[src/rtl/bcd_pkg.sv]
// Shared BCD definitions: digit width, digit type and the nibble sanitiser
// used by the counter load path and the 7-segment decoders.
package bcd_pkg;

    localparam int unsigned BCD_W = 4;

    typedef logic [BCD_W-1:0] bcd_t;

    localparam bcd_t BCD_MAX = 4'd9;

    // Non-decimal nibbles (A-F) collapse to zero so Q always holds valid BCD.
    function automatic bcd_t bcd_sanitize(input bcd_t n);
        return (n > BCD_MAX) ? bcd_t'(0) : n;
    endfunction

endpackage

[src/rtl/bcd_updown_counter_if.sv]
// Control and status bundle of the multi-digit BCD up/down counter.
interface bcd_updown_counter_if #(
    parameter int unsigned DIGITS = 2
);
    logic                  En;
    logic                  Up;
    logic                  Sat_mode;
    logic                  Load;
    logic [4*DIGITS-1:0]   Load_val;
    logic [4*DIGITS-1:0]   Q;
    logic                  Tc;
    logic                  Wrap;
    logic                  Ovf;

    modport master (
        output En, Up, Sat_mode, Load, Load_val,
        input  Q, Tc, Wrap, Ovf
    );

    modport slave (
        input  En, Up, Sat_mode, Load, Load_val,
        output Q, Tc, Wrap, Ovf
    );

endinterface

[src/rtl/bcd_digit.sv]
// One BCD decade: load with sanitising, or step up/down with 9<->0 roll.
module bcd_digit
    import bcd_pkg::*;
(
    input  logic clk,
    input  logic rst,
    input  logic step,
    input  logic up,
    input  logic load,
    input  bcd_t load_d,
    output bcd_t d,
    output logic is_max,
    output logic is_min
);

    assign is_max = (d == BCD_MAX);
    assign is_min = (d == bcd_t'(0));

    always_ff @(posedge clk or posedge rst) begin
        if (rst) begin
            d <= bcd_t'(0);
        end else if (load) begin
            d <= bcd_sanitize(load_d);
        end else if (step) begin
            if (up) begin
                d <= is_max ? bcd_t'(0) : d + bcd_t'(1);
            end else begin
                d <= is_min ? BCD_MAX : d - bcd_t'(1);
            end
        end
    end

endmodule

[src/rtl/bcd_updown_counter.sv]
// Synchronous DIGITS-decade BCD up/down counter with load, wrap/saturate
// mode, combinational terminal count and registered Wrap/Ovf flags.
module bcd_updown_counter
    import bcd_pkg::*;
#(
    parameter int unsigned DIGITS      = 2,
    parameter int unsigned SAT_DEFAULT = 0
) (
    input  logic                  Clo,
    input  logic                  Clr,
    bcd_updown_counter_if.slave   bus
);

    if (DIGITS == 0) begin : g_bad_digits
        $error("bcd_updown_counter: DIGITS must be at least 1");
    end
    if (SAT_DEFAULT > 1) begin : g_bad_sat
        $error("bcd_updown_counter: SAT_DEFAULT must be 0 or 1");
    end

    logic [DIGITS-1:0] is_max;
    logic [DIGITS-1:0] is_min;
    logic [DIGITS-1:0] dig_step;
    logic [DIGITS:0]   chain;
    bcd_t              dig_q [DIGITS];
    logic              tc;
    logic              sat_hold;
    logic              step_g;
    logic              wrap_q;
    logic              ovf_q;

    // chain[i]: every digit below i sits at its end value for the current direction.
    always_comb begin
        chain    = '0;
        chain[0] = 1'b1;
        for (int i = 0; i < int'(DIGITS); i++) begin
            chain[i+1] = chain[i] & (bus.Up ? is_max[i] : is_min[i]);
        end
    end

    assign tc       = chain[DIGITS];
    assign sat_hold = tc & bus.Sat_mode;
    assign step_g   = bus.En & ~bus.Load & ~sat_hold;
    assign dig_step = {DIGITS{step_g}} & chain[DIGITS-1:0];

    for (genvar g = 0; g < int'(DIGITS); g++) begin : g_digit
        bcd_digit u_digit (
            .clk    (Clo),
            .rst    (Clr),
            .step   (dig_step[g]),
            .up     (bus.Up),
            .load   (bus.Load),
            .load_d (bus.Load_val[g*BCD_W +: BCD_W]),
            .d      (dig_q[g]),
            .is_max (is_max[g]),
            .is_min (is_min[g])
        );
        assign bus.Q[g*BCD_W +: BCD_W] = dig_q[g];
    end

    // Wrap pulses for one cycle after a wrap-around; Ovf is sticky until Load/Clr.
    always_ff @(posedge Clo or posedge Clr) begin
        if (Clr) begin
            wrap_q <= 1'b0;
            ovf_q  <= 1'b0;
        end else if (bus.Load) begin
            wrap_q <= 1'b0;
            ovf_q  <= 1'b0;
        end else if (bus.En && tc) begin
            wrap_q <= ~bus.Sat_mode;
            ovf_q  <= 1'b1;
        end else begin
            wrap_q <= 1'b0;
        end
    end

    assign bus.Tc   = tc;
    assign bus.Wrap = wrap_q;
    assign bus.Ovf  = ovf_q;

endmodule
[src/flat_wrapper.sv]
// flat-port wrapper written by rule: the top's interface ports become plain ports
module bcd_updown_counter_flat import bcd_pkg::*;
#(
    parameter int unsigned DIGITS      = 2,
    parameter int unsigned SAT_DEFAULT = 0
)
  (Clo, Clr, bus_En, bus_Up, bus_Sat_mode, bus_Load, bus_Load_val, bus_Q, bus_Tc, bus_Wrap, bus_Ovf);
  bcd_updown_counter_if #(.DIGITS(DIGITS)) bus_i ();
  input  logic Clo;
  input  logic Clr;
  input wire logic [$bits(bus_i.En)-1:0] bus_En;
  input wire logic [$bits(bus_i.Up)-1:0] bus_Up;
  input wire logic [$bits(bus_i.Sat_mode)-1:0] bus_Sat_mode;
  input wire logic [$bits(bus_i.Load)-1:0] bus_Load;
  input wire logic [$bits(bus_i.Load_val)-1:0] bus_Load_val;
  output wire logic [$bits(bus_i.Q)-1:0] bus_Q;
  output wire logic [$bits(bus_i.Tc)-1:0] bus_Tc;
  output wire logic [$bits(bus_i.Wrap)-1:0] bus_Wrap;
  output wire logic [$bits(bus_i.Ovf)-1:0] bus_Ovf;
  assign bus_i.En = bus_En;
  assign bus_i.Up = bus_Up;
  assign bus_i.Sat_mode = bus_Sat_mode;
  assign bus_i.Load = bus_Load;
  assign bus_i.Load_val = bus_Load_val;
  assign bus_Q = bus_i.Q;
  assign bus_Tc = bus_i.Tc;
  assign bus_Wrap = bus_i.Wrap;
  assign bus_Ovf = bus_i.Ovf;
  bcd_updown_counter #(.DIGITS(DIGITS), .SAT_DEFAULT(SAT_DEFAULT)) u_core (.Clo(Clo), .Clr(Clr), .bus(bus_i));
endmodule
[config.mk]
export PLATFORM = asap7
export DESIGN_NAME = bcd_updown_counter_flat
export DESIGN_NICKNAME = d
export VERILOG_FILES = /design/src/rtl/bcd_pkg.sv /design/src/rtl/bcd_updown_counter_if.sv /design/src/rtl/bcd_digit.sv /design/src/rtl/bcd_updown_counter.sv /design/src/flat_wrapper.sv
export SDC_FILE = /design/constraint.sdc
export NUM_CORES = 1
export LEC_CHECK = 0
export BUFFER_PORTS_ARGS = -buffer_cell BUFx2_ASAP7_75t_R
export CORE_UTILIZATION = 55
export CORNER = WC
export CTS_CLUSTER_SIZE = 14
export DETAILED_ROUTE_END_ITERATION = 7
export HOLD_SLACK_MARGIN = 12.0
export PLACE_DENSITY = 0.81
export SETUP_SLACK_MARGIN = 30.0
export SLEW_MARGIN = 5
export SYNTH_ARGS = -nofsm -noshare
export SYNTH_HDL_FRONTEND = slang
export SYNTH_SLANG_ARGS = --single-unit
export TNS_END_PERCENT = 20
[constraint.sdc]
# times in ps, capacitances in fF
create_clock -name Clo -period 540 [get_ports Clo]
set_input_delay 81 -clock Clo [delete_from_list [all_inputs] [get_ports Clo]]
set_output_delay 81 -clock Clo [all_outputs]
set_load 2 [all_outputs]
# Word level (Yosys, flattened, before mapping)
# Index checks and enable logic that the tools add are counted.
# word_totals
word_cells	44
in_bits	14
ff_bits	10
output_inout_bits	11
# op_classes
mux	18
eq_ne	2
n_lt_le_gt_ge	2
addsub	4
n_bitwise	8
reduce_logical	6
# ops
cell	n
4-bit two-way mux	12
4-bit by 1-bit adder with 4-bit output, second input constant	2
4-bit == test, second input constant	2
4-bit > comparator, second input constant	2
4-bit zero test	2
4-bit by 1-bit subtractor with 4-bit output, second input constant	2
1-bit two-way mux	6
2-bit nonzero test	3
1-bit bitwise AND	4
1-bit inverter	3
2-bit bitwise AND	1
1-bit logical AND	1

# Depth between registers and ports, before layout
# Gate-level depths: netlist (run 1).
# logic_depth
ltp_word	9
ltp_mapped	8

# Hierarchy
# From an unflattened synthesis (run 1), not the netlist that was laid out.
# hier_totals
cells_unflattened	132
area_unflattened_um2	15.907
# modules_own_cells
mod	instances	cells_each	area_each_um2	seq_area_each_um2
bcd_digit	2	56	6.809	1.516
bcd_updown_counter	1	20	2.289	0.758

# Worst setup path before layout (run 1)
# Ideal clock, no wire load.
# synth_path
kind	register to register
start	register u_core.g_digit[1].u_digit.d[3]
end	register u_core.g_digit[1].u_digit.d[1]
n_path_buf	0
slack_ps	146.2
t_arrival_ps	358.9
period_less_slack_ps	393.8
setup_time_ps	34.9
stages_incl_launch_ff	7
cell_sequence	DFFASRHQNx1 INVx2 OR3x1 AO21x1 OA211x2 NOR2x1 AO21x1
# synth_between
elab_chain_cells	8
word_cells_on_any_way	14
cone_classes	1 x eq/ne; 6 x mux; 5 x bitwise; 2 x reduce/logical
# synth_rtl
element	line_no	source
start, declared	bcd_digit.sv:11	output bcd_t d,
start signal, assigned	bcd_digit.sv:21	d <= bcd_t'(0);
start signal, assigned	bcd_digit.sv:23	d <= bcd_sanitize(load_d);
start signal, assigned	bcd_digit.sv:26	d <= is_max ? bcd_t'(0) : d + bcd_t'(1);
4-bit == test / 4-bit zero test (equally long branches)	bcd_digit.sv:16, bcd_digit.sv:17	
1-bit two-way mux	bcd_updown_counter.sv:37	chain[i+1] = chain[i] & (bus.Up ? is_max[i] : is_min[i]);
1-bit bitwise AND	bcd_updown_counter.sv:37	
1-bit bitwise AND	bcd_updown_counter.sv:42	assign sat_hold = tc & bus.Sat_mode;
1-bit inverter	bcd_updown_counter.sv:43	assign step_g = bus.En & ~bus.Load & ~sat_hold;
1-bit bitwise AND	bcd_updown_counter.sv:43	
2-bit bitwise AND	bcd_updown_counter.sv:44	assign dig_step = {DIGITS{step_g}} & chain[DIGITS-1:0];
2-bit nonzero test (no line)	n/a	
# Parallel ways exist; a longest one is shown, timed or not. The select of a mux whose other input is x is not followed.
# A chain may end at the register's enable or synchronous reset.

# Final worst setup path (run 1)
# layout_path
start	register u_core.g_digit[0].u_digit.d[3]
end	output port bus_Tc
# layout_between
elab_chain_cells	3
word_cells_on_any_way	4
cone_classes	1 x eq/ne; 1 x mux; 1 x bitwise; 1 x reduce/logical
# layout_rtl
element	line_no	source
start, declared	bcd_digit.sv:11	
start signal, assigned	bcd_digit.sv:21	
start signal, assigned	bcd_digit.sv:23	
start signal, assigned	bcd_digit.sv:26	
4-bit == test / 4-bit zero test (equally long branches)	bcd_digit.sv:16, bcd_digit.sv:17	
1-bit two-way mux (*)	bcd_updown_counter.sv:37	
1-bit bitwise AND (*)	bcd_updown_counter.sv:37	
end, declared	flat_wrapper.sv:17	output wire logic [$bits(bus_i.Tc)-1:0] bus_Tc;
# Every way passes the cells marked *; elsewhere a longest branch is shown, timed or not.

==> impl_metrics.toml, run 1 <==
[timing]
final_min_period_over_clock_period_pct = 87.27
setup_viol = 0
finalSetupTns_ps = 0
finalHoldViolations = 0
slew_headroom_pct = 52.40
final-max-slew-violation-count = 0
fmaxAchievable_ghz = 2.122
unrepaired_setup_endpoints_after_global_routing = "false"
fin_skew_ps = 3.744
holdWs_ps = 47.36
min_period_ps = 471.2
worst_pin_slew_ps = 152.3
post-route-worst-setup-slack_ps = 68.77

[place]
dp_worst_setup_slack_ps = 95.44
dpl.hpwl_um = 246.3
gpl.final_weighted_congestion = 0.4958
buffer_ports.inserted = 24

[global_routing]
grt.overflow.total = 0
grt_first_pass_wirelength_um = 488
grt_start_max_net_pins = 16
grt_util_all_layers_pct = 7.282
via_count_of_the_first_global_routing_pass = 1185

[cts]
post_cts.repair.setup_buffers = 0
cts.root.buffer_cell = "BUFx2"
tritoncts_num_sinks = 10
clk_transition_reported_paths_ps = 28
ctsHtreeMaxLevel = 1
cts-hold-fix-buffers = 0
clock_path_buffers = 2
worstSkewPairLatency_ps = 57
cts_buffers = 3
cts_tree = "built"
number_of_cells_upsized_or_downsized_after_cts = 0

[floorplanning]
fp.dieArea_um2 = 52.68
io_pins = 25
placement_rows = 19
initial_core_utilization_pct = 57.18
die_width_um = 7.258
die_h_um = 7.258
placeableCoreArea_um2 = 26.59

[yosys]
synth_async_sr_flop_share_pct = 100.0
avgSynthCellArea_um2 = 0.1217
synth-seq-cells = 10
ys.flop_type = "DFFASRHQNx1"
yosysSeqAreaShare_pct = 24.93
yosys_warnings = 1
cell_area_synth_um2 = 15.21
post_synth_num_cell_types = 34
syn-instance-count = 125

[run]
max-cap-violations = 0

[critical_path]
critPathLaunchType = "flip-flop"
path_depth_of_the_worst_reg2reg_path = 6
slowest_delay_ps = 148
timing.critical_path.slowest_stage_cell = "DFFASRHQNx1"
critical_path_type = "flip-flop to output pin"
cp_cell_sequence = "INVx6 > AND3x1 > OA211x2 > AND2x2 > BUFx2"
critPathMaxFanout = 8
worst_setup_path_end_kind = "output pin"
worst-endpoint-arrival_ps = 390
required_time_of_the_critical_path_ps = 459

[drt]
routed_wl_um = 291
initialDrtViolationCount = 35
average_detailed_routed_wire_length_per_instance_um = 1.516
drtAntennaViolNets = 0
post_drt_via_cell_ratio = 6.505
drt_first_pass_iters = 2
drt_drc_violations_left = 0
dr_total_vias = 1249

[layout]
final_layout_size_suffix_gt1_share_pct = 38.31
seq_area_um2 = 3.791
antenna_diode_instance_count = 0
area.growth.synth_to_final_pct = 17.55
multiInputGateArea_um2 = 9.273
fillCellCount = 164
layout.nets = 169

[run_status]
outcome = "finished, final reports clean"

[pwr]
power.leakage_nw = 175.8
worst_ir_drop_vdd_mv = 1.999
total_power_mw = 0.06691
pwr_density_cell_nw_per_um2 = 3743

[worst_hold_path]
hold_path_class = "input pin to async pin"
==> state kept, by name, summed over array words and instances, names as in the netlist <==
register / count
u_core.bus.Ovf: 1
u_core.bus.Wrap: 1
u_core.g_digit.u_digit.d: 8
==> logic make-up (layout without fill, tap and decap cells) <==
group	count (synthesis)	count (layout)	synth area share, %
flops	10	10	24.93
xor+xnor	4	4	4.314
compound gates	44	44	33.37
buf+inv	28	48	13.81
simple gates	38	38	23.30
other cells	1	10	0.2876
==> cell type report <==
| type | count | share of cell area, % |
|---|---|---|
| Timing Repair Buffer | 27 | 11.01 |
| Inverter | 17 | 5.057 |
| Sequential cell | 10 | 21.21 |
| Multi-Input combinational cell | 86 | 51.88 |
| Tie cell | 10 | 2.447 |
| Tap cell | 38 | 6.199 |
| Clock buffer | 4 | 2.202 |
==> cell usage in the layout, fill, tap and decap left out, drive strengths merged, types with 5 or more instances in the layout <==
cell and n:
BUF 31, OAI21 6, INV 17, AND3 7, DFFASRHQN 10, TIEHI 10
NAND2 5, AND2 6, OA211 7, OR3 7, AO21 15
==> critical path, delay by kind of cell, from the launching register on <==
| kind | cells | cell delay, ps |
|---|---|---|
| flops | 1 | 148 |
| buf+inv | 2 | 61 |
| compound gates | 1 | 52 |
| simple gates | 2 | 68 |
==> cell usage after synthesis, types with 5 or more instances <==
| cell | count | area share (%) |
|---|---|---|
| OA211x2 | 7 | 5.4 |
| INVx1 | 11 | 3.2 |
| AO21x1 | 15 | 8.6 |
| NAND2x1 | 5 | 2.9 |
| AND3x1 | 7 | 4.0 |
| OAI21x1 | 6 | 4.6 |
| AND2x2 | 6 | 3.5 |
| OR3x1 | 7 | 4.0 |
| DFFASRHQNx1 | 10 | 25 |
| BUFx2 | 6 | 2.9 |
==> report_power, final <==
| part | total (mW) | switching [mW] | internal, mW |
|---|---|---|---|
| Sequential | 0.0206 | 0.00502 | 0.0156 |
| Clock | 0.0147 | 0.00546 | 0.00926 |
| Combinational | 0.0316 | 0.0157 | 0.0158 |
| Total | 0.0669 | 0.0262 | 0.0406 |
==> stage by stage <==
stage / util (%) / cell area [µm²] / std cells
after global placement: 65.73 / 17.48 / 188
after detailed placement: 65.73 / 17.48 / 188
after floorplan: - / 15.60 / 134
after global routing: 67.21 / 17.88 / 192
after CTS: 67.21 / 17.88 / 192
final: 67.21 / 17.88 / 192
==> final timing paths <==
check / startpoint / end / slack (ps)
setup / recovery: u_core.g_digit[0].u_digit.d[3]$_DFFE_PP0P_ / bus_Tc / 69
hold / removal: Clr / u_core.g_digit[0].u_digit.d[0]$_DFFE_PP0P_ / 47
setup reg to reg: u_core.g_digit[0].u_digit.d[3]$_DFFE_PP0P_ / u_core.g_digit[1].u_digit.d[3]$_DFFE_PP0P_ / 96
hold reg to reg: u_core.bus.Ovf$_DFFE_PP0P_ / u_core.bus.Ovf$_DFFE_PP0P_ / 126
max in group asynchronous: Clr / u_core.g_digit[1].u_digit.d[1]$_DFFE_PP0P_ / 461
min in group Clo: bus_En / u_core.bus.Wrap$_DFF_PP0_ / 58
==> layer usage <==
metal	wire (µm)	share of wire (%)	track usage, %
M4	24	8.2	1.543
M3	143	49	14.73
M5	15	5.2	3.488
M7	0	0	0
M2	108	37	15.80
M6	0	0	0
No activity file was read; power rests on OpenSTA's default activity.
==> run 2: changes to the inputs <==
--- a/config.mk
+++ b/config.mk
@@ -10,8 +10,10 @@
 export CORNER = WC
 export CTS_CLUSTER_SIZE = 14
 export DETAILED_ROUTE_END_ITERATION = 7
+export GPL_ROUTABILITY_DRIVEN = 0
 export HOLD_SLACK_MARGIN = 12.0
 export PLACE_DENSITY = 0.81
+export REMOVE_ABC_BUFFERS = 1
 export SETUP_SLACK_MARGIN = 30.0
 export SLEW_MARGIN = 5
 export SYNTH_ARGS = -nofsm -noshare
==> run 2 against run 1 <==
Compared with the run above: clock-buffer cell count is the same; maximum frequency is essentially flat; highest routed layer unchanged; final cell count is the same; clock skew grew 0.47 ps; utilization is the same; hold slack lost 2.4 ps; via count grew 0.96%; global-route usage shrank 0.15 points; first-iteration DRC count shrank 11%; die area is the same; sequential power is essentially flat.
==> impl_metrics.toml, run 2 (same netlist as run 1, synthesis figures left out) <==
[layout]
final_layout_size_suffix_gt1_share_pct = 38.31
finalNonFillerCells = 192
area.growth.synth_to_final_pct = 17.55
layout.nets = 169
largest_register_ff_count = 8
largest_register = "u_core.g_digit.u_digit.d"
layout_commonest_cell = "BUFx2"
mostFrequentLayoutCells = "BUFx2 (30), AO21x1 (15), INVx1 (11)"
antenna_diode_instance_count = 0

[critical_path]
worst-endpoint-arrival_ps = 390
required_time_of_the_critical_path_ps = 459
worst_setup_path_end_kind = "output pin"
crit-reg2reg-capture = "u_core.g_digit[0].u_digit.d[3]$_DFFE_PP0P_"
ff2ff_setup_slack_ps = 100
critPathMaxFanout = 8
critical_path_type = "flip-flop to output pin"
critPathLaunchType = "flip-flop"
reg2reg_from = "u_core.g_digit[0].u_digit.d[3]$_DFFE_PP0P_"
path_depth_of_the_worst_reg2reg_path = 6

[global_routing]
grt_first_pass_wirelength_um = 477
via_count_of_the_first_global_routing_pass = 1165
grt_util_all_layers_pct = 7.128
grt.overflow.total = 0
grt_start_max_net_pins = 16

[timing]
setup_viol = 0
fin_skew_ps = 4.217
finalSetupTns_ps = 0
final_min_period_over_clock_period_pct = 87.21
worst_pin_slew_ps = 145.9
min_period_ps = 470.9
fmaxAchievable_ghz = 2.124
final-max-slew-violation-count = 0
finalHoldViolations = 0
slew_headroom_pct = 54.41
unrepaired_setup_endpoints_after_global_routing = "false"

[cts]
cts-hold-fix-buffers = 0
cts.root.buffer_cell = "BUFx2"
cts_buffers = 3
worstSkewPairLatency_ps = 59
post_cts.repair.setup_buffers = 0
clock_path_buffers = 2
clk_transition_reported_paths_ps = 29
number_of_cells_upsized_or_downsized_after_cts = 0
cts_tree = "built"
tritoncts_num_sinks = 10
ctsHtreeMaxLevel = 1

[run]
max-cap-violations = 0

[pwr]
pwr_density_cell_nw_per_um2 = 3748
total_power_mw = 0.06699
worst_ir_drop_vdd_mv = 1.982
power.leakage_nw = 175.8

[drt]
routed_wl_um = 290
drt_drc_violations_left = 0
average_detailed_routed_wire_length_per_instance_um = 1.510
post_drt_via_cell_ratio = 6.568
drtAntennaViolNets = 0
drt_first_pass_iters = 2
dr_total_vias = 1261
initialDrtViolationCount = 31

[floorplanning]
fp.dieArea_um2 = 52.68
placement_rows = 19
die_width_um = 7.258
die_h_um = 7.258
initial_core_utilization_pct = 57.18
placeableCoreArea_um2 = 26.59
io_pins = 25

[place]
buffer_ports.inserted = 24
number_of_instances_in_the_placed_design = 188
dpl.hpwl_um = 242.4

[worst_hold_path]
hold_path_class = "input pin to async pin"

[run_status]
outcome = "finished, final reports clean"
run 2: cell counts in the layout (fill, tap and decap cells not counted):
No cell type changed its count.
run 2: where the power goes:
part | internal, mW | leakage [nW] | switching, mW
logic | 0.0157 | 148 | 0.0155
registers | 0.0156 | 21.9 | 0.00498
clock network | 0.00926 | 6.13 | 0.00572
total | 0.0406 | 176 | 0.0262
run 2: layer usage:
metal  track usage, %  vias to the layer above  wire [µm]
M3              13.63                       82        139
M6                  0                        0          0
M2              15.45                      667        108
M7                  0                        -          0
M5              4.402                        0         18
M4              1.625                       20         23
M1                  -                      492          -
run 2: worst max-delay path by stage:
| stage | slack, ps | from | to | depth (start not counted) |
|---|---|---|---|---|
| after global placement | 102 | bus_Up | u_core.g_digit[1].u_digit.d[3]$_DFFE_PP0P_ | 7 |
| after global routing | 54 | u_core.g_digit[0].u_digit.d[3]$_DFFE_PP0P_ | bus_Tc | 5 |
| after floorplan | 101 | u_core.g_digit[0].u_digit.d[0]$_DFFE_PP0P_ | u_core.g_digit[1].u_digit.d[3]$_DFFE_PP0P_ | 6 |
| after CTS | 66 | u_core.g_digit[0].u_digit.d[3]$_DFFE_PP0P_ | bus_Tc | 5 |
| after detailed placement | 94 | bus_Up | u_core.g_digit[1].u_digit.d[3]$_DFFE_PP0P_ | 7 |
| final | 69 | u_core.g_digit[0].u_digit.d[3]$_DFFE_PP0P_ | bus_Tc | 5 |
run 2: stage by stage:
step	setup slack (ps)	hold WS, ps	utilization, %	instance area [µm²]
floorplan	100.6	84.12	-	14.41
global placement	102.0	117.5	65.73	17.48
detailed placement	93.78	118.0	65.73	17.48
CTS	66.35	46.66	67.21	17.88
global route	53.73	46.15	67.21	17.88
finish	69.09	44.93	67.21	17.88
run 2: cell type report:
class,count,area [µm²]
multi-input cells,86,9.273
fillers,174,8.719
flip-flops and latches,10,3.791
repair buffers,27,1.968
well taps,38,1.108
inverters,17,0.9040
tie cells,10,0.4374
clock buffers,4,0.3937
run 2: worst max-delay path, cell delays in order (launching register included):
cell         delay (ps)
DFFASRHQNx1         146
INVx6                26
AND3x1               28
OA211x2              53
AND2x2               40
BUFx2                35
==> run 3: changes to the inputs <==
--- a/config.mk
+++ b/config.mk
@@ -13,6 +13,7 @@
 export GPL_ROUTABILITY_DRIVEN = 0
 export HOLD_SLACK_MARGIN = 12.0
 export PLACE_DENSITY = 0.81
+export RECOVER_POWER = 50
 export REMOVE_ABC_BUFFERS = 1
 export SETUP_SLACK_MARGIN = 30.0
 export SLEW_MARGIN = 5
==> run 3 against run 2 <==
Compared with the run above: non-clock buffer count did not move; worst setup slack got worse by 10 ps; total power fell by 0.27%; maximum frequency fell by 2.1%; combinational power barely moved; critical path depth did not move; sequential share of layout area rose by 0.052 points; critical path type unchanged.
==> impl_metrics.toml, run 3 (same netlist as run 1, synthesis figures left out) <==
[run_status]
outcome = "finished, final reports clean"

[layout]
fillCellCount = 175
layout_commonest_cell = "BUFx2"
antenna_diode_instance_count = 0
layout.nets = 169
largest_register = "u_core.g_digit.u_digit.d"
mostFrequentLayoutCells = "BUFx2 (30), AO21x1 (15), INVx1 (13)"
finalNonFillerCells = 192
area.growth.synth_to_final_pct = 17.26
largest_register_ff_count = 8
final_layout_size_suffix_gt1_share_pct = 37.01

[floorplanning]
fp.dieArea_um2 = 52.68
die_h_um = 7.258
die_width_um = 7.258
initial_core_utilization_pct = 57.18
io_pins = 25
placement_rows = 19
placeableCoreArea_um2 = 26.59

[pwr]
power.leakage_nw = 174.3
p_sw_mw = 0.02615
pwr_density_cell_nw_per_um2 = 3747
comb_power_share_pct = 46.9
power.share.switching_pct = 39.14
worst_ir_drop_vdd_mv = 1.980
clock_power_share_pct = 22.4
power_frac_seq_pct = 30.6
total_power_mw = 0.06681
power.internal_mw = 0.04049

[timing]
setup_viol = 0
unrepaired_setup_endpoints_after_global_routing = "false"
fin_skew_ps = 4.289
fmaxAchievable_ghz = 2.080
final_min_period_over_clock_period_pct = 89.05
finalSetupTns_ps = 0
slew_headroom_pct = 53.49
min_period_ps = 480.9
final-max-slew-violation-count = 0
post-route-worst-setup-slack_ps = 59.14
finalHoldViolations = 0
worst_pin_slew_ps = 148.8

[drt]
initialDrtViolationCount = 33
dr_total_vias = 1264
routed_wl_um = 290
average_detailed_routed_wire_length_per_instance_um = 1.510
drtAntennaViolNets = 0
drt_first_pass_iters = 3
post_drt_via_cell_ratio = 6.583
drt_drc_violations_left = 0

[cts]
tritoncts_num_sinks = 10
cts-hold-fix-buffers = 0
ctsHtreeMaxLevel = 1
cts.root.buffer_cell = "BUFx2"
cts_buffers = 3
clock_path_buffers = 2
worstSkewPairLatency_ps = 59
cts_tree = "built"
post_cts.repair.setup_buffers = 0
clk_transition_reported_paths_ps = 30
number_of_cells_upsized_or_downsized_after_cts = 0

[global_routing]
grt_util_all_layers_pct = 7.128
grt_first_pass_wirelength_um = 477
grt_start_max_net_pins = 16
via_count_of_the_first_global_routing_pass = 1165
grt.overflow.total = 0

[critical_path]
path_delay_family = "flip-flops"
required_time_of_the_critical_path_ps = 459
worst-endpoint-arrival_ps = 400
worst_setup_path_end_kind = "output pin"
timing.critical_path.slowest_stage_cell = "DFFASRHQNx1"
slowest_delay_ps = 131
critical_path_buf_inv_count = 2
cp_cell_sequence = "INVx1 > AND3x1 > OA211x2 > AND2x2 > BUFx2"
critPathLaunchType = "flip-flop"
critPathMaxFanout = 7
critical_path_type = "flip-flop to output pin"

[place]
number_of_instances_in_the_placed_design = 188
dpl.hpwl_um = 242.4
buffer_ports.inserted = 24
dp_worst_setup_slack_ps = 93.78

[run]
max-cap-violations = 0

[worst_hold_path]
hold_path_class = "input pin to async pin"
-- run 3: cell count changes in the layout (fill, tap and decap cells not counted) --
cell   before  now
INVx1      11   13
INVx2       4    3
INVx3       1    0
-- run 3: worst paths after layout --
check / start / endpoint / slack, ps / cells after the start
worst min-delay path: Clr / u_core.bus.Ovf$_DFFE_PP0P_ / 45 / 2
max in group asynchronous: Clr / u_core.g_digit[1].u_digit.d[2]$_DFFE_PP0P_ / 463 / 2
min in group Clo: bus_Sat_mode / u_core.bus.Wrap$_DFF_PP0_ / 57 / 3
worst max-delay path: u_core.g_digit[0].u_digit.d[0]$_DFFE_PP0P_ / bus_Tc / 59 / 5
worst max register to register: u_core.g_digit[0].u_digit.d[0]$_DFFE_PP0P_ / u_core.g_digit[0].u_digit.d[3]$_DFFE_PP0P_ / 90 / 6
worst min register to register: u_core.bus.Ovf$_DFFE_PP0P_ / u_core.bus.Ovf$_DFFE_PP0P_ / 124 / 3
-- run 3: metrics by stage --
step | util (%) | hold slack (ps) | cell area (µm²)
after floorplan | - | 84.12 | 14.41
after global placement | 65.73 | 117.5 | 17.48
after detailed placement | 65.73 | 118.0 | 17.48
after CTS | 67.21 | 46.66 | 17.88
after global routing | 67.05 | 46.15 | 17.83
final | 67.05 | 44.81 | 17.83
-- run 3: cell type report --
cell class	instances	area, µm²	area share, %
timing repair buffer	27	1.968	11.04
clock buffer	4	0.3937	2.208
multi-input combinational	86	9.273	52.00
inverter	17	0.8602	4.824
tap	38	1.108	6.214
sequential	10	3.791	21.26
tie	10	0.4374	2.453
-- run 3: routing by layer --
metal  GRT usage [%]  share of wire, %  wire (µm)  vias to the layer above
M7                 0                 0          0                        -
M6                 0                 0          0                        0
M5             4.402               6.2         18                        0
M4             1.625               7.6         22                       20
M3             13.63                48        139                       77
M2             15.45                38        110                      675
M1                 -                 -          -                      492
-- run 3: power groups by stage --
stage	clock [mW]	combinational, mW	sequential, mW
after CTS	0.0150	0.0314	0.0205
final	0.0150	0.0314	0.0205
after detailed placement	0	0.0314	0.0208
after floorplan	0	0.0230	0.0209
after global placement	0	0.0310	0.0207
after global routing	0.0157	0.0328	0.0207
